This design was run with a modified .lib file in place of the original IHP SG13G2 PDK's. Gate delays, capacitances and power were changed (see the excerpt below), so these are not the results of the original IHP SG13G2. The PDK's .lef, .gds and wire RC files are unchanged.

## config.mk

```make
export PLATFORM = ihp-sg13g2
export DESIGN_NAME = input_conditioner
export DESIGN_NICKNAME = d
export VERILOG_FILES = /design/src/rtl/input_pkg.sv /design/src/rtl/input_channel.sv /design/src/rtl/input_conditioner.sv
export SDC_FILE = /design/constraint.sdc
export NUM_CORES = 1
export LEC_CHECK = 0
export ABC_AREA = 1
export BUFFER_PORTS_ARGS = -buffer_cell sg13g2_buf_2
export CORE_MARGIN = 20
export CORE_UTILIZATION = 35
export CTS_CLUSTER_SIZE = 6
export DETAILED_ROUTE_END_ITERATION = 7
export GPL_TIMING_DRIVEN = 0
export LIB_FILES = /design/modified/sg13g2_stdcell_typ_1p20V_25C.lib
export PLACE_DENSITY = 0.54
export SLEW_MARGIN = 20
export SYNTH_ARGS = -nofsm -noshare
export SYNTH_HDL_FRONTEND = slang
export SYNTH_SLANG_ARGS = --single-unit
```

## constraint.sdc

```tcl
create_clock -name clk -period 1.39 [get_ports clk]
set_input_delay 0.278 -clock clk [delete_from_list [all_inputs] [get_ports clk]]
set_output_delay 0.278 -clock clk [all_outputs]
set_load 0.05 [all_outputs]
```

## src/rtl/input_pkg.sv

```systemverilog
// Shared constants and helpers for the multi-channel input conditioner.
package input_pkg;

  localparam int SYNC_STAGES_MIN         = 2;
  localparam int SYNC_STAGES_MAX         = 4;
  localparam int DEBOUNCE_CYCLES_DEFAULT = 4;

  // Debounce counter width; bypass (0 cycles) still needs a 1-bit vector.
  function automatic int cnt_width(input int cycles);
    int w;
    w = $clog2(cycles + 1);
    return (w < 1) ? 1 : w;
  endfunction

endpackage

```

## src/rtl/input_channel.sv

```systemverilog
// One conditioner channel: N-flop synchroniser, counter debouncer and
// registered rise/fall pulses aligned with the level update.
module input_channel
  import input_pkg::*;
#(
  parameter int SYNC_STAGES     = 2,
  parameter int DEBOUNCE_CYCLES = DEBOUNCE_CYCLES_DEFAULT
) (
  input  logic clk,
  input  logic rst,
  input  logic sample_en,
  input  logic raw_in,
  output logic level_out,
  output logic rise_out,
  output logic fall_out
);

  localparam int CW = cnt_width(DEBOUNCE_CYCLES);
  localparam logic [CW-1:0] CNT_LAST = CW'((DEBOUNCE_CYCLES > 0) ? DEBOUNCE_CYCLES - 1 : 0);

  logic [SYNC_STAGES-1:0] sync_r;
  logic [CW-1:0]          cnt_r;
  logic [CW-1:0]          cnt_nxt_s;
  logic                   level_r;
  logic                   level_nxt_s;
  logic                   rise_r;
  logic                   fall_r;
  logic                   sync_s;

  assign sync_s = sync_r[SYNC_STAGES-1];

  // Synchroniser shift chain, free-running regardless of sample_en
  always_ff @(posedge clk) begin
    if (rst) begin
      sync_r <= '0;
    end else begin
      sync_r <= {sync_r[SYNC_STAGES-2:0], raw_in};
    end
  end

  // Debounce next-state: any match with the current level discards the count
  always_comb begin
    cnt_nxt_s   = cnt_r;
    level_nxt_s = level_r;
    if (DEBOUNCE_CYCLES == 0) begin
      cnt_nxt_s   = '0;
      level_nxt_s = sync_s;
    end else if (sync_s == level_r) begin
      cnt_nxt_s = '0;
    end else if (sample_en) begin
      if (cnt_r == CNT_LAST) begin
        cnt_nxt_s   = '0;
        level_nxt_s = ~level_r;
      end else begin
        cnt_nxt_s = cnt_r + CW'(1);
      end
    end else begin
      cnt_nxt_s = cnt_r;
    end
  end

  // Level, counter and edge-pulse registers
  always_ff @(posedge clk) begin
    if (rst) begin
      cnt_r   <= '0;
      level_r <= 1'b0;
      rise_r  <= 1'b0;
      fall_r  <= 1'b0;
    end else begin
      cnt_r   <= cnt_nxt_s;
      level_r <= level_nxt_s;
      rise_r  <= level_nxt_s & ~level_r;
      fall_r  <= ~level_nxt_s & level_r;
    end
  end

  assign level_out = level_r;
  assign rise_out  = rise_r;
  assign fall_out  = fall_r;

endmodule

```

## src/rtl/input_conditioner.sv

```systemverilog
// Multi-channel input conditioner: WIDTH independent copies of input_channel
// between asynchronous board pins and the game-control logic.
module input_conditioner
  import input_pkg::*;
#(
  parameter int WIDTH           = 4,
  parameter int SYNC_STAGES     = 2,
  parameter int DEBOUNCE_CYCLES = DEBOUNCE_CYCLES_DEFAULT
) (
  input  logic             clk,
  input  logic             rst,
  input  logic             sample_en,
  input  logic [WIDTH-1:0] raw_in,
  output logic [WIDTH-1:0] level_out,
  output logic [WIDTH-1:0] rise_out,
  output logic [WIDTH-1:0] fall_out
);

  if ((SYNC_STAGES < SYNC_STAGES_MIN) || (SYNC_STAGES > SYNC_STAGES_MAX)) begin : g_bad_sync
    $fatal(1, "input_conditioner: SYNC_STAGES=%0d outside %0d..%0d",
           SYNC_STAGES, SYNC_STAGES_MIN, SYNC_STAGES_MAX);
  end

  for (genvar i = 0; i < WIDTH; i++) begin : g_ch
    input_channel #(
      .SYNC_STAGES     (SYNC_STAGES),
      .DEBOUNCE_CYCLES (DEBOUNCE_CYCLES)
    ) u_ch (
      .clk       (clk),
      .rst       (rst),
      .sample_en (sample_en),
      .raw_in    (raw_in[i]),
      .level_out (level_out[i]),
      .rise_out  (rise_out[i]),
      .fall_out  (fall_out[i])
    );
  end

endmodule

```

## ihp-sg13g2_excerpts/config.mk

```make
# Excerpt of ihp-sg13g2/config.mk
# A value set with ?= is a default, which the design's own settings replace.
export DONT_USE_CELLS += \
sg13g2_lgcp_1 \
sg13g2_sighold \
sg13g2_slgcp_1 \
sg13g2_dfrbp_2
export IO_PLACER_V ?= Metal2
export IO_PLACER_H ?= Metal3
export MIN_ROUTING_LAYER    ?= Metal2
export MAX_ROUTING_LAYER    ?= Metal5
```

## ihp-sg13g2_excerpts/tech.lef

```lef
# Excerpt of ihp-sg13g2/lef/sg13g2_tech.lef
LAYER Metal2
  TYPE ROUTING ;
  DIRECTION VERTICAL ;
  PITCH 0.48 ;
  WIDTH 0.20 ;
END Metal2
LAYER Metal3
  TYPE ROUTING ;
  DIRECTION HORIZONTAL ;
  PITCH 0.42 ;
  WIDTH 0.20 ;
END Metal3
LAYER Metal4
  TYPE ROUTING ;
  DIRECTION VERTICAL ;
  PITCH 0.48 ;
  WIDTH 0.20 ;
END Metal4
LAYER Metal5
  TYPE ROUTING ;
  DIRECTION HORIZONTAL ;
  PITCH 0.42 ;
  WIDTH 0.20 ;
END Metal5
# Excerpt of ihp-sg13g2/lef/sg13g2_stdcell.lef
SITE CoreSite
  CLASS CORE ;
  SIZE 0.48 BY 3.78 ;
END CoreSite
```

## ihp-sg13g2_excerpts/setRC.tcl

```tcl
# Excerpt of ihp-sg13g2/setRC.tcl
# Resistance in kohm and capacitance in pF, per um of wire. Final timing uses extracted values instead.
set_layer_rc -layer Metal2 -resistance 2.53519E-03 -capacitance 1.69121E-04
set_layer_rc -layer Metal3 -resistance 1.54329E-03 -capacitance 1.82832E-04
set_layer_rc -layer Metal4 -resistance 6.31424E-04 -capacitance 1.66454E-04
set_layer_rc -layer Metal5 -resistance 6.84051E-04 -capacitance 8.57431E-05
set_wire_rc -signal -resistance 2.07259E-03 -capacitance 1.73072E-04
set_wire_rc -clock -resistance 2.48603E-03 -capacitance 1.44812E-04
```

## ihp-sg13g2_excerpts/modified/cells.lib

```liberty
/* Modified .lib (not the original IHP SG13G2 values) */
/* Excerpt of the modified library that the flow read. Cells: for some kinds of gate, the type with
   the most total area after synthesis (run 1). It also covers part of the worst setup path after
   layout (run 1). Some of that path's arcs have their delay table, with only the index points near
   the path's slews and loads. Further tables are examples, with their first few index points only.
   Other cells, attributes and tables are omitted. */
/* /design/modified/sg13g2_stdcell_typ_1p20V_25C.lib (modified) */
library (sg13g2_stdcell_typ_1p20V_25C) {
  delay_model : table_lookup;
  capacitive_load_unit (1,pf);
  leakage_power_unit : "1pW";
  time_unit : "1ns";
  voltage_unit : "1V";
  nom_voltage : 1.2;
  power_lut_template (POWER_7x7ds1) {
    variable_1 : input_transition_time;
    variable_2 : total_output_net_capacitance;
  }
  lu_table_template (TIMING_DELAY_7x7ds1) {
    variable_1 : input_net_transition;
    variable_2 : total_output_net_capacitance;
  }
  power_lut_template (passive_POWER_7x1ds1) {
    variable_1 : input_transition_time;
  }
  cell (sg13g2_and2_1) {
    area : 9.072;
    cell_leakage_power : 60.5484;
    pin (X) {
      direction : "output";
      function : "(A*B)";
      timing () {
        related_pin : "A";
        timing_sense : positive_unate;
        timing_type : combinational;
        cell_rise (TIMING_DELAY_7x7ds1) {
          index_1 ("0.0186, 0.0966");
          index_2 ("0.001, 0.0234, 0.039");
          values ( \
            "0.0662975, 0.135082, 0.178785", \
            "0.0984872, 0.168245, 0.211872" \
          );
        }
      }
    }
    pin (A) {
      direction : "input";
      capacitance : 0.00259341;
    }
    pin (B) {
      direction : "input";
      capacitance : 0.00258684;
    }
  }
  cell (sg13g2_buf_1) {
    area : 7.2576;
    cell_leakage_power : 84.9441;
    pin (X) {
      direction : "output";
      function : "A";
    }
    pin (A) {
      direction : "input";
      capacitance : 0.00276134;
    }
  }
  cell (sg13g2_buf_2) {
    area : 9.072;
    pin (X) {
      direction : "output";
      function : "A";
      timing () {
        related_pin : "A";
        timing_sense : positive_unate;
        timing_type : combinational;
        cell_rise (TIMING_DELAY_7x7ds1) {
          index_1 ("0.0186, 0.0966");
          index_2 ("0.001, 0.0468");
          values ( \
            "0.0588717, 0.132512", \
            "0.0981838, 0.172959" \
          );
        }
      }
    }
    pin (A) {
      direction : "input";
      capacitance : 0.0031955;
    }
  }
  cell (sg13g2_dfrbpq_1) {
    area : 48.9888;
    cell_leakage_power : 204.206;
    pin (Q) {
      direction : "output";
      function : "IQ";
      timing () {
        related_pin : "CLK";
        timing_sense : non_unate;
        timing_type : rising_edge;
        cell_rise (TIMING_DELAY_7x7ds1) {
          index_1 ("0.0186, 0.0966, 0.174");
          index_2 ("0.001, 0.0234");
          values ( \
            "0.178196, 0.252574", \
            "0.221027, 0.29606", \
            "0.250289, 0.325185" \
          );
        }
      }
    }
    pin (CLK) {
      direction : "input";
      capacitance : 0.00252041;
      internal_power () {
        rise_power (passive_POWER_7x1ds1) {
          index_1 ("0.0186, 0.0966, 0.174");
          values ( \
            "0.0151341, 0.0146049, 0.0146411" \
          );
        }
      }
    }
    pin (D) {
      direction : "input";
      capacitance : 0.00129185;
    }
    pin (RESET_B) {
      direction : "input";
      capacitance : 0.00462886;
    }
    ff (IQ,IQN) {
      clear : "RESET_B'";
      clocked_on : "CLK";
      next_state : "D";
    }
  }
  cell (sg13g2_inv_1) {
    area : 5.4432;
    cell_leakage_power : 27.0914;
    pin (Y) {
      direction : "output";
      function : "!(A)";
    }
    pin (A) {
      direction : "input";
      capacitance : 0.00309685;
    }
  }
  cell (sg13g2_inv_4) {
    area : 10.8864;
    pin (Y) {
      direction : "output";
      function : "!(A)";
      timing () {
        related_pin : "A";
        timing_sense : negative_unate;
        timing_type : combinational;
        cell_rise (TIMING_DELAY_7x7ds1) {
          index_1 ("0.0966, 0.174, 0.3294, 0.6408");
          index_2 ("0.001, 0.0936");
          values ( \
            "0.0357259, 0.145848", \
            "0.0436665, 0.184391", \
            "0.0528477, 0.244022", \
            "0.062972, 0.330239" \
          );
        }
      }
    }
    pin (A) {
      direction : "input";
      capacitance : 0.0121188;
    }
  }
  cell (sg13g2_nand2_1) {
    area : 7.2576;
    cell_leakage_power : 61.7467;
    pin (Y) {
      direction : "output";
      function : "!(A*B)";
      timing () {
        related_pin : "B";
        timing_sense : negative_unate;
        timing_type : combinational;
        cell_fall (TIMING_DELAY_7x7ds1) {
          index_1 ("0.0186, 0.0966, 0.174");
          index_2 ("0.001, 0.0234");
          values ( \
            "0.0420731, 0.15381", \
            "0.0716333, 0.198072", \
            "0.0887654, 0.235631" \
          );
        }
      }
      internal_power () {
        related_pin : "B";
        rise_power (POWER_7x7ds1) {
          index_1 ("0.0186, 0.0966");
          index_2 ("0.001, 0.0234, 0.039");
          values ( \
            "0.00214833, 0.00231082, 0.00228364", \
            "0.00198032, 0.00216089, 0.00216662" \
          );
        }
      }
    }
    pin (A) {
      direction : "input";
      capacitance : 0.00380943;
    }
    pin (B) {
      direction : "input";
      capacitance : 0.00393112;
    }
  }
  cell (sg13g2_nor2_1) {
    area : 7.2576;
    cell_leakage_power : 39.8033;
    pin (Y) {
      direction : "output";
      function : "!(A+B)";
      internal_power () {
        related_pin : "B";
        rise_power (POWER_7x7ds1) {
          index_1 ("0.0186, 0.0966");
          index_2 ("0.001, 0.0234, 0.039");
          values ( \
            "0.0019538, 0.00231924, 0.00232143", \
            "0.00188083, 0.00209769, 0.00212875" \
          );
        }
      }
    }
    pin (A) {
      direction : "input";
      capacitance : 0.0035576;
    }
    pin (B) {
      direction : "input";
      capacitance : 0.0034153;
    }
  }
  cell (sg13g2_nor2b_1) {
    area : 9.072;
    pin (Y) {
      direction : "output";
      function : "!(A+!B_N)";
      timing () {
        related_pin : "A";
        timing_sense : negative_unate;
        timing_type : combinational;
        cell_rise (TIMING_DELAY_7x7ds1) {
          index_1 ("0.0186, 0.0966, 0.174");
          index_2 ("0.001, 0.0234");
          values ( \
            "0.0473315, 0.225238", \
            "0.0780605, 0.272502", \
            "0.0946258, 0.317315" \
          );
        }
      }
    }
    pin (A) {
      direction : "input";
      capacitance : 0.00342047;
    }
    pin (B_N) {
      direction : "input";
      capacitance : 0.00265114;
    }
  }
  cell (sg13g2_tiehi) {
    area : 7.2576;
    cell_leakage_power : 33.6783;
    pin (L_HI) {
      direction : "output";
      function : "1";
    }
  }
}
```

(results with the modified .lib)
# Word level (Yosys, flattened, before mapping)
# Cells that the tools add are included.
[totals]
in_bits = 7
elab_cells = 68
reg_bits = 32
out_inout_bits = 12
[classes]
n_eq_ne = 8
reduce_logical = 4
n_mux = 16
addsub = 4
bitwise = 16
[ops]
columns = ["operator", "count"]
rows = [
  ["$add A3 B1 Y3 const B", 4],
  ["$eq A3 B2 Y1 const B", 4],
  ["$mux W1", 12],
  ["$mux W3", 4],
  ["$and A1 B1 Y1", 8],
  ["$not A1 Y1", 8],
  ["$reduce_or A2 Y1", 4],
  ["$eq A1 B1 Y1", 4],
]

# Logic depth before layout (Yosys ltp)
# Gate-level depths: netlist (run 1).
[logic_depth]
word_depth = 6
mapped_depth = 5
depth_no_buf = 5

# By module
# From an unflattened synthesis (run 1), not the netlist that was laid out.
[hier_totals]
hier_cells = 144
area_unflattened_um2 = 2547.4
[by_module_without_submodules]
columns = ["module", "cells_each", "instances", "seq_area_each_um2", "area_per_inst_um2"]
rows = [
  ["input_channel", 36, 4, 391.9, 636.9],
]

# Least setup slack after synthesis (run 1)
# Ideal clock, no wire load.
[synth_timing]
path_kind = "input to register"
startpoint = "input sample_en"
endpoint = "register g_ch[0].u_ch.fall_r"
t_arrival_ns = 0.703
n_path_buf = 1
setup_time_ns = 0.157
cell_stages = 4
t_required_ns = 1.233
setup_slack_ns = 0.530
cell_sequence = "buf_8 -> and2_2 -> nand3_1 -> nor3_2"
[synth_between]
elab_chain_cells = 4
[synth_rtl]
columns = ["item", "line", "source"]
rows = [
  ["from (decl)", "input_conditioner.sv:12", "input logic sample_en,"],
  ["$mux W1", "input_channel.sv:50", "end else if (sample_en) begin"],
  ["$mux W1", "input_channel.sv:48", "end else if (sync_s == level_r) begin"],
  ["$not A1 Y1", "input_channel.sv:73", "fall_r <= ~level_nxt_s & level_r;"],
  ["$and A1 B1 Y1", "input_channel.sv:73", ""],
  ["to (signal assigned)", "input_channel.sv:73", ""],
  ["to (decl)", "input_channel.sv:27", "logic fall_r;"],
]
# Every way passes these cells.
# A chain may end at the register's enable or synchronous reset.

# The excerpt's cells in the synthesized netlist (run 1)
[synth_cell_usage]
columns = ["cell", "count", "area_um2"]
rows = [
  ["dfrbpq_1", 32, 1567.6],
  ["nand2_1", 28, 203.2],
  ["nor2_1", 22, 159.7],
  ["and2_1", 10, 90.7],
  ["buf_1", 12, 87.1],
  ["inv_1", 16, 87.1],
  ["nor2b_1", 4, 36.3],
  ["inv_4", 1, 10.9],
  ["buf_2", 1, 9.1],
  ["tiehi", 1, 7.3],
  ["types not in the excerpt (6)", 34, 359.3],
  ["all cells", 161, 2618.2],
]

# Worst setup path after layout (run 1), arc by arc
# Extracted parasitics: loads include the wires, and delays are computed at the effective capacitance, not at the whole load.
[layout_launch]
path_kind = "input to register"
port_arrival_ns = 0.2780
[layout_arcs]
columns = ["cell", "pins", "edges", "wire_delay_in_ns", "in_slew_ns", "fanout", "load_cap_pF", "cell_delay_ns", "out_arrival_ns"]
rows = [
  ["buf_8", "A to X", "fall to fall", 0.0001, 0.0003, 2, 0.0113, 0.0608, 0.3389],
  ["buf_1", "A to X", "fall to fall", 0.0001, 0.0201, 8, 0.0603, 0.1997, 0.5388],
  ["inv_4", "A to Y", "fall to rise", 0.0006, 0.1997, 7, 0.0402, 0.1080, 0.6475],
  ["buf_2", "A to X", "rise to rise", 0.0003, 0.0898, 3, 0.0133, 0.1148, 0.7625],
  ["buf_1", "A to X", "rise to rise", 0.0000, 0.0420, 8, 0.0373, 0.1724, 0.9350],
  ["nand2_1", "B to Y", "rise to fall", 0.0004, 0.1652, 1, 0.0039, 0.1053, 1.0407],
  ["nor2b_1", "A to Y", "fall to rise", 0.0000, 0.0605, 1, 0.0055, 0.1016, 1.1423],
]
[layout_path_end]
t_arrival_ns = 1.1424
t_required_ns = 1.4739
setup_slack_ns = 0.3315

(results with the modified .lib)
==> flow_summary_export.csv, run 1 <==
group,metric,value,unit
run_status,status,"completed",
worst_setup_path,crit_path_end,"g_ch[0].u_ch.level_out",
logic_synthesis,synthFlopType,"dfrbpq_1",
die,dieWidth,126.5,microns
logic_synthesis,syn_area,0.002618,sq mm
clock_network,numCtsBuffers,9,
grt,grt_pass1_wl,6278,microns
die,core,0.007145,sq mm
clock_network,cts_setup_buffers,0,
timing,fin_crit,1.058,ns
cells_and_area,multi_input_area,802.0,sq um
job,drv_cap,0,
worst_setup_path,startpoint,"rst",
cells_and_area,regArea,0.001568,sq mm
timing,fin_tns_setup,0,ns
detailed_routing,drc,0,
logic_synthesis,synth_common_cells,"32 x dfrbpq_1, 28 x nand2_1, 22 x nor2_1",
worst_setup_path,path_max_fanout,8,
logic_synthesis,yosysTopAreaCellShare,59.88,%
worst_setup_path,cp.arrival,1.14,ns
grt,grt_max_degree,9,
clock_network,root_buffer,"buf_4",
logic_synthesis,ys_ff_latch,32,
worst_setup_path,worst_setup_path_start_kind,"primary input",
die,io_pins,19,
logic_synthesis,synth_top_area_cell,"dfrbpq_1",
detailed_routing,routed_wl,3713,microns
pwr,ir_drop,5.415,mV
cells_and_area,syn_to_final_growth,20.30,%
logic_synthesis,yosysMostFrequentCell,"dfrbpq_1",
cells_and_area,fillers,446,
clock_network,ctsResizeCount,0,
die,die_area,0.01600,sq mm
pwr,leakage,149.4,nW
clock_network,htree_levels,3,
pwr,power.density,730.5,mW/mm^2
logic_synthesis,syn_area_per_cell,16.26,sq um
die,start_util,36.64,%
worst_setup_path,cp-end-kind,"flop",
detailed_routing,vias,1058,
grt,antenna_found_initial,0,
grt,grt_pass1_vias,1112,
clock_network,clk_pin_slew,0.04,ns
detailed_routing,first_iter_violations,37,
clock_network,ctsHoldBuffers,0,
worst_setup_path,required,1.47,ns
clock_network,clk_path_buf_depth,2,
min_path,hold_depth,2,
cells_and_area,layout.nets,230,
cells_and_area,design_area,0.003150,sq mm
worst_setup_path,regToRegSetupSlack,0.47,ns
timing,final.period_utilization,76.15,%
logic_synthesis,yosysSeqAreaShare,59.88,%
timing,finalSetupViolCount,0,
placed_design,pre_cts_ws,0.04780,ns
worst_setup_path,path_class,"primary input to flop",
placed_design,port_buffers,17,
timing,finalMaxSlewViolations,0,
placed_design,dpl-instance-area,0.003019,sq mm
die,tap_cells,0,
worst_setup_path,reg2reg_to,"g_ch[3].u_ch.cnt_r[0]",
timing,slew_headroom,89.58,%
min_path,hp-class,"primary input to flop",
timing,skew,0.002136,ns
logic_synthesis,yosysWarnings,1,
worst_setup_path,r2r_cells,4,
logic_synthesis,synth_area_leaders,"dfrbpq_1 60%, nand2_1 7.8%, nor2_1 6.1%",
clock_network,clock_latency,0.24,ns
timing,setup_ws,0.3315,ns
cells_and_area,diodes,0,
detailed_routing,ant_nets,0,
detailed_routing,wire_per_inst,16.80,microns
timing,worst_pin_slew,0.2613,ns
logic_synthesis,netlist_instances,161,
die,rows,22,
logic_synthesis,ys_types,16,
timing,drv_fanout,0,
detailed_routing,firstDrtPassIters,4,
placed_design,dp_hpwl,2887,microns
timing,finalHoldViolations,0,
clock_network,clock_sinks,32,
detailed_routing,viasPerCell,4.787,
timing,fmax,0.9447,GHz
clock_network,cts_tree,"built",
timing,rsz0062_at_grt,"no",
worst_setup_path,regToRegStartpoint,"g_ch[3].u_ch.level_out",
grt,gr-total-overflow,0,
cells_and_area,drive_gt1_share,16.29,%
grt,track_usage,3.714,%
die,fp.dieH,126.5,microns
placed_design,gp_congestion,0.4833,
[per-stage QoR]
step | hold WS, ns | util [%] | power (mW) | instances
floorplan | 0.2761 | - | 1.782 | 192
global placement | 0.2780 | 41.95 | 1.795 | 209
detailed placement | 0.2800 | 42.25 | 1.799 | 212
CTS | 0.1590 | 44.08 | 2.324 | 221
global route | 0.1476 | 44.08 | 2.370 | 221
finish | 0.1705 | 44.08 | 2.301 | 221
[power by group]
group          switching [mW]  internal, mW
sequential            0.00399          1.72
clock                   0.198         0.323
combinational          0.0308        0.0236
total                   0.232          2.07
[area by class of cell]
| cell class | count | share of cell area, % |
|---|---|---|
| repair buffers | 20 | 5.588 |
| plain buffers | 15 | 4.551 |
| inverters | 17 | 3.111 |
| flip-flops and latches | 32 | 49.77 |
| multi-input cells | 96 | 25.46 |
| tie cells | 32 | 7.373 |
| clock buffers | 9 | 4.147 |
[worst max-delay path, stage by stage]
cell and delay, ns:
buf_8 0.06, buf_1 0.20, inv_4 0.11, buf_2 0.11, buf_1 0.17, nand2_1 0.11, nor2b_1 0.10
[worst min-delay path by stage]
stage / start / endpoint / slack, ns
final: rst / g_ch[2].u_ch.rise_out / 0.17
after global routing: rst / g_ch[2].u_ch.rise_out / 0.15
after CTS: rst / g_ch[2].u_ch.rise_out / 0.16
after detailed placement: g_ch[1].u_ch.sync_r[0] / g_ch[1].u_ch.sync_r[1] / 0.28
after global placement: g_ch[1].u_ch.sync_r[0] / g_ch[1].u_ch.sync_r[1] / 0.28
after floorplan: g_ch[0].u_ch.sync_r[0] / g_ch[0].u_ch.sync_r[1] / 0.28
[flip-flops by register name (all words and copies together) (netlist names)]
name,cells
g_ch.u_ch.cnt_r,12
g_ch.u_ch.sync_r,8
g_ch.u_ch.fall_out,4
g_ch.u_ch.level_out,4
g_ch.u_ch.rise_out,4
[logic make-up (layout without fill, tap and decap cells)]
kind of cell           Yosys count  count (layout)  synth area share (%)
other                            1              32                0.2772
flip-flops                      32              32                 59.88
AND/OR/NAND/NOR                 96              96                 30.63
buffers and inverters           32              61                 9.217
[metal layers]
layer   routed length (microns)  up-vias  track usage [%]  share of wire [%]
Metal5                        0        -                0                  0
Metal3                     1617       22            5.793                 44
Metal4                       99        0                0                2.7
Metal2                     1995      430            9.539                 54
Metal1                        -      606                -                  -
[cells in the final DEF, fill, tap and decap left out, drive strengths merged]
cell type | synthesis | routed
and2 | 12 | 12
buf | 15 | 44
dfrbpq | 32 | 32
nand2 | 28 | 28
nor3 | 16 | 16
inv | 17 | 17
nor2 | 24 | 24
nand3 | 12 | 12
nor2b | 4 | 4
tiehi | 1 | 32
(Power assumes the default switching activity.)
==> run 2, diff against run 1 <==
PLACE_DENSITY = 0.56   (was 0.54)
clock period = 0.9 ns   (was 1.39 ns; I/O delays follow)
(results with the modified .lib)
==> flow_summary_export.csv, run 2 (synthesis results as in run 1) <==
group,metric,value,unit
detailed_routing,ant_nets,0,
clock_network,numCtsBuffers,9,
die,fp.dieH,126.5,microns
clock_network,clk_pin_slew,0.04,ns
cells_and_area,final_common_cell,"tiehi",
detailed_routing,viasPerCell,4.641,
clock_network,root_buffer,"buf_4",
die,dieWidth,126.5,microns
placed_design,gp_congestion,0.4810,
worst_setup_path,cp-end-kind,"flop",
worst_setup_path,crit_path_end,"g_ch[2].u_ch.level_out",
cells_and_area,fillers,434,
run_status,status,"completed",
placed_design,port_buffers,17,
grt,grt_max_degree,9,
detailed_routing,wl_metal4,36,microns
detailed_routing,firstDrtPassIters,4,
pwr,leakage,143.4,nW
pwr,internal_power,3.205,mW
detailed_routing,wl_metal3,1663,microns
min_path,hp-class,"primary input to flop",
cells_and_area,top_register,"g_ch.u_ch.cnt_r",
detailed_routing,vias,1072,
timing,fmax,1.161,GHz
timing,fin_crit,0.8614,ns
cells_and_area,largest_reg_flops,12,
placed_design,dpl-instance-area,0.003019,sq mm
die,die_area,0.01600,sq mm
pwr,power.density,1049,mW/mm^2
worst_setup_path,cp.arrival,0.96,ns
detailed_routing,routed_wl,3910,microns
worst_setup_path,required,1.00,ns
grt,antenna_found_initial,0,
clock_network,clk_path_buf_depth,2,
clock_network,clock_sinks,32,
clock_network,ctsHoldBuffers,0,
placed_design,placed_cells,212,
cells_and_area,layout.nets,240,
worst_setup_path,regToRegSetupSlack,0.04,ns
die,start_util,36.64,%
grt,gr-total-overflow,0,
clock_network,htree_levels,3,
timing,worst_pin_slew,0.2055,ns
cells_and_area,final_cell_mix,"32 x tiehi, 28 x nand2_1, 22 x dfrbpq_1, 20 x buf_2, 19 x nor2_1",
clock_network,cts_tree,"built",
worst_setup_path,r2r_cells,6,
die,core,0.007145,sq mm
detailed_routing,wire_per_inst,16.93,microns
pwr,seqPwrFrac,74.7,%
min_path,hold_depth,2,
cells_and_area,diodes,0,
pwr,ir_drop,10.97,mV
cells_and_area,syn_to_final_growth,30.21,%
worst_setup_path,regToRegStartpoint,"g_ch[2].u_ch.cnt_r[1]",
cells_and_area,reg_top3,"g_ch.u_ch.cnt_r: 12 flops, g_ch.u_ch.sync_r: 8 flops",
timing,drv_fanout,0,
timing,hold_ws,0.07125,ns
detailed_routing,first_iter_violations,45,
cells_and_area,design_area,0.003409,sq mm
pwr,netSwitchingFraction,10.38,%
detailed_routing,drc,0,
grt,grt_pass1_vias,1016,
timing,rsz0062_at_grt,"yes",
grt,track_usage,3.559,%
die,tap_cells,0,
timing,finalHoldViolations,0,
clock_network,clock_latency,0.24,ns
job,drv_cap,0,
cells_and_area,fin_cells,231,
worst_setup_path,worst_setup_path_start_kind,"flop",
worst_setup_path,path_max_fanout,3,
timing,finalSetupViolCount,0,
timing,final.period_utilization,95.71,%
placed_design,dp_hpwl,2683,microns
timing,finalMaxSlewViolations,0,
worst_setup_path,reg2reg_to,"g_ch[2].u_ch.level_out",
die,io_pins,19,
cells_and_area,drive_gt1_share,31.60,%
pwr,clkPwrFrac,22.7,%
timing,skew,0.003262,ns
cells_and_area,multi_input_area,858.2,sq um
worst_setup_path,path_class,"flop to flop",
timing,slew_headroom,91.80,%
worst_setup_path,startpoint,"g_ch[2].u_ch.cnt_r[1]",
cells_and_area,regArea,0.001586,sq mm
pwr,switchingPower,371.1,uW
grt,grt_pass1_wl,5925,microns
detailed_routing,wl_metal2,2210,microns
die,rows,22,
pwr,power.share.combinational,2.6,%
run 2: changes by cell type in the layout (fill, tap and decap cells not counted), moves of 2 or more:
cell,change
buf_2,+2
buf_4,+3
buf_8,+4
dfrbpq_1,-10
dfrbpq_2,+10
inv_1,-8
inv_2,+6
inv_4,+2
nor2_1,-3
nor2_2,+3
nor3_1,-6
nor3_2,+6
run 2: worst min-delay path by stage:
stage | start | end | slack (ns)
5_1_grt | rst | g_ch[3].u_ch.rise_out | 0.06
2_1_floorplan | raw_in[0] | g_ch[0].u_ch.sync_r[0] | 0.28
4_1_cts | rst | g_ch[3].u_ch.rise_out | 0.06
6_report | rst | g_ch[3].u_ch.rise_out | 0.07
3_3_place_gp | g_ch[0].u_ch.sync_r[0] | g_ch[0].u_ch.sync_r[1] | 0.28
3_5_place_dp | g_ch[0].u_ch.sync_r[0] | g_ch[0].u_ch.sync_r[1] | 0.28
run 2: layout make-up:
| type | instances | area share [%] |
|---|---|---|
| Buffer | 15 | 4.311 |
| Timing Repair Buffer | 30 | 9.846 |
| Tie cell | 32 | 6.812 |
| Sequential cell | 32 | 46.51 |
| Multi-Input combinational cell | 96 | 25.17 |
| Clock buffer | 9 | 3.832 |
| Inverter | 17 | 3.512 |
run 2: critical path, cell delays in order, from the launching register on:
cell	delay, ns
dfrbpq_2	0.24
inv_4	0.04
nor2_2	0.10
buf_1	0.10
nand2_1	0.07
nand2_1	0.06
nor2b_1	0.12
run 2: timing repair:
action | in CTS | in global routing
setup buffers | 0 | 10
gates resized for setup | 10 | 34
gates cloned | 0 | 0
endpoints found under the setup margin | 15 | 25
endpoints found under the hold margin | 0 | 0
pin swaps | 3 | 13
run 2: layer usage:
layer	track usage, %	up-vias	part of all wire, %
Metal5	0	-	0
Metal4	0	0	0.92
Metal3	5.770	8	43
Metal2	8.852	441	57
Metal1	-	623	-
run 2: stage by stage:
stage	worst slack (ns)	TNS [ns]	util, %	power (mW)
CTS	-0.006888	-0.006888	44.39	3.600
global placement	-0.05355	-0.2011	41.95	2.772
finish	0.03863	0	47.71	3.576
detailed placement	-0.3226	-6.163	42.25	2.778
floorplan	0.1084	0	-	2.752
global route	-0.03819	-0.1423	47.71	3.678
run 2: power by group through the flow:
stage | Clock, mW | Sequential [mW] | Combinational [mW]
6_report | 0.813 | 2.67 | 0.0939
5_1_grt | 0.907 | 2.67 | 0.105
4_1_cts | 0.851 | 2.66 | 0.0842
3_5_place_dp | 0 | 2.69 | 0.0826
3_3_place_gp | 0 | 2.69 | 0.0776
2_1_floorplan | 0 | 2.69 | 0.0591
==> run 3, diff against run 2 <==
REMOVE_ABC_BUFFERS = 1   (was default)
(results with the modified .lib)
==> flow_summary_export.csv, run 3 (synthesis results as in run 1) <==
group,metric,value,unit
run_status,status,"complete, but fails checks",
run_status,violations,"negative setup slack",
worst_setup_path,regToRegSetupSlack,-0.05,ns
grt,track_usage,3.765,%
pwr,power.density,1096,mW/mm^2
pwr,leakage,146.2,nW
die,start_util,36.64,%
detailed_routing,viasPerCell,4.860,
cells_and_area,diodes,0,
cells_and_area,top_register,"g_ch.u_ch.cnt_r",
die,die_area,0.01600,sq mm
timing,finalHoldViolations,0,
worst_setup_path,cp-end-kind,"flop",
timing,setup_ws,-0.04643,ns
die,dieWidth,126.5,microns
clock_network,clk_pin_slew,0.04,ns
cells_and_area,syn_to_final_growth,24.74,%
clock_network,clock_latency,0.24,ns
grt,grtUsagemetal3,5.568,%
worst_setup_path,critPathTopFamily,"simple AND/OR/NAND/NOR gates",
grt,antenna_found_initial,0,
detailed_routing,drc,0,
placed_design,dp_hpwl,2862,microns
clock_network,ctsHoldBuffers,0,
timing,fmax,1.057,GHz
worst_setup_path,path_cells,"inv_2 -> nor2_2 -> nand3_1 -> nor3_2",
grt,grt_pass1_vias,1090,
timing,fin_crit,0.9464,ns
placed_design,gp_congestion,0.4868,
cells_and_area,reg_top3,"g_ch.u_ch.cnt_r: 12 flops, g_ch.u_ch.sync_r: 8 flops",
min_path,hp-class,"primary input to flop",
cells_and_area,drive_gt1_share,35.98,%
die,core,0.007145,sq mm
die,io_pins,19,
detailed_routing,first_iter_violations,61,
clock_network,cts_tree,"built",
worst_setup_path,path_buf_inv,1,
cells_and_area,final_cell_mix,"32 x tiehi, 27 x nand2_1, 21 x dfrbpq_1, 20 x buf_2, 17 x nor2_1",
worst_setup_path,crit_slowest_cell,"dfrbpq_2",
grt,grt_max_degree,9,
clock_network,clock_sinks,32,
clock_network,numCtsBuffers,9,
timing,worst_pin_slew,0.2172,ns
placed_design,port_buffers,18,
detailed_routing,firstDrtPassIters,4,
timing,slew_headroom,91.34,%
timing,rsz0062_at_grt,"yes",
timing,finalMaxSlewViolations,0,
grt,grt_pass1_wl,6422,microns
timing,hold_ws,0.09822,ns
worst_setup_path,worst_setup_path_start_kind,"flop",
timing,finalSetupViolCount,1,
grt,grtUsagemetal2,10.08,%
clock_network,root_buffer,"buf_4",
detailed_routing,vias,1040,
worst_setup_path,cp.arrival,1.01,ns
cells_and_area,layout.nets,223,
timing,final.period_utilization,105.2,%
worst_setup_path,path_max_fanout,3,
timing,drv_fanout,0,
detailed_routing,wire_per_inst,19.05,microns
detailed_routing,ant_nets,0,
die,tap_cells,0,
worst_setup_path,slowest_delay,0.23,ns
job,drv_cap,0,
worst_setup_path,path_class,"flop to flop",
pwr,ir_drop,10.58,mV
grt,busiest_layer,"Metal2",
grt,gr-total-overflow,0,
cells_and_area,largest_reg_flops,12,
die,rows,22,
pwr,finalPower,3.581,mW
cells_and_area,fillers,438,
grt,use_metal4,0,%
worst_setup_path,required,0.97,ns
cells_and_area,final_common_cell,"tiehi",
clock_network,clk_path_buf_depth,2,
die,fp.dieH,126.5,microns
timing,skew,0.005630,ns
detailed_routing,routed_wl,4076,microns
clock_network,htree_levels,3,
-- run 3: worst paths after layout --
kind | from | end | cells after the start
max | g_ch[2].u_ch.cnt_r[1] | g_ch[2].u_ch.fall_out | 4
min | raw_in[0] | g_ch[0].u_ch.sync_r[0] | 2
max reg2reg | g_ch[2].u_ch.cnt_r[1] | g_ch[2].u_ch.fall_out | 4
min reg2reg | g_ch[3].u_ch.sync_r[0] | g_ch[3].u_ch.sync_r[1] | 1
-- run 3: layout make-up --
class,count,area [sq um],area share (%)
Clock buffer,9,130.6,4.000
Inverter,17,119.8,3.667
Multi-Input combinational cell,96,892.7,27.33
Sequential cell,32,1588,48.61
Tie cell,32,232.2,7.111
Timing Repair Buffer,28,303.0,9.278
-- run 3: timing repair --
action | in CTS | in global routing
gates resized for setup | 17 | 31
pin swaps | 9 | 18
endpoints found under the setup margin | 22 | 20
setup buffers | 1 | 4
-- run 3: through the flow --
stage | util (%) | setup TNS (ns) | instance area, sq um | setup slack [ns] | instances
final | 45.71 | -0.04643 | 3266 | -0.04643 | 214
after global routing | 45.71 | -0.3778 | 3266 | -0.1010 | 214
after CTS | 43.42 | -0.006180 | 3103 | -0.006180 | 210
after floorplan | - | -1.401 | 2700 | -0.1300 | 177
after global placement | 40.07 | -1.379 | 2863 | -0.1133 | 195
after detailed placement | 40.58 | -10.46 | 2899 | -0.6589 | 200
-- run 3: power by group --
group / switching [mW] / total, mW / internal (mW)
sequential: 0.00611 / 2.67 / 2.66
clock: 0.313 / 0.811 / 0.499
combinational: 0.0533 / 0.0996 / 0.0462
-- run 3: per-layer routing --
metal   share of wire, %  vias up  wire length (microns)
Metal3                38       27                   1565
Metal2                58      424                   2383
Metal1                 -      589                      -
Metal5                 0        -                      0
Metal4               3.1        0                    128
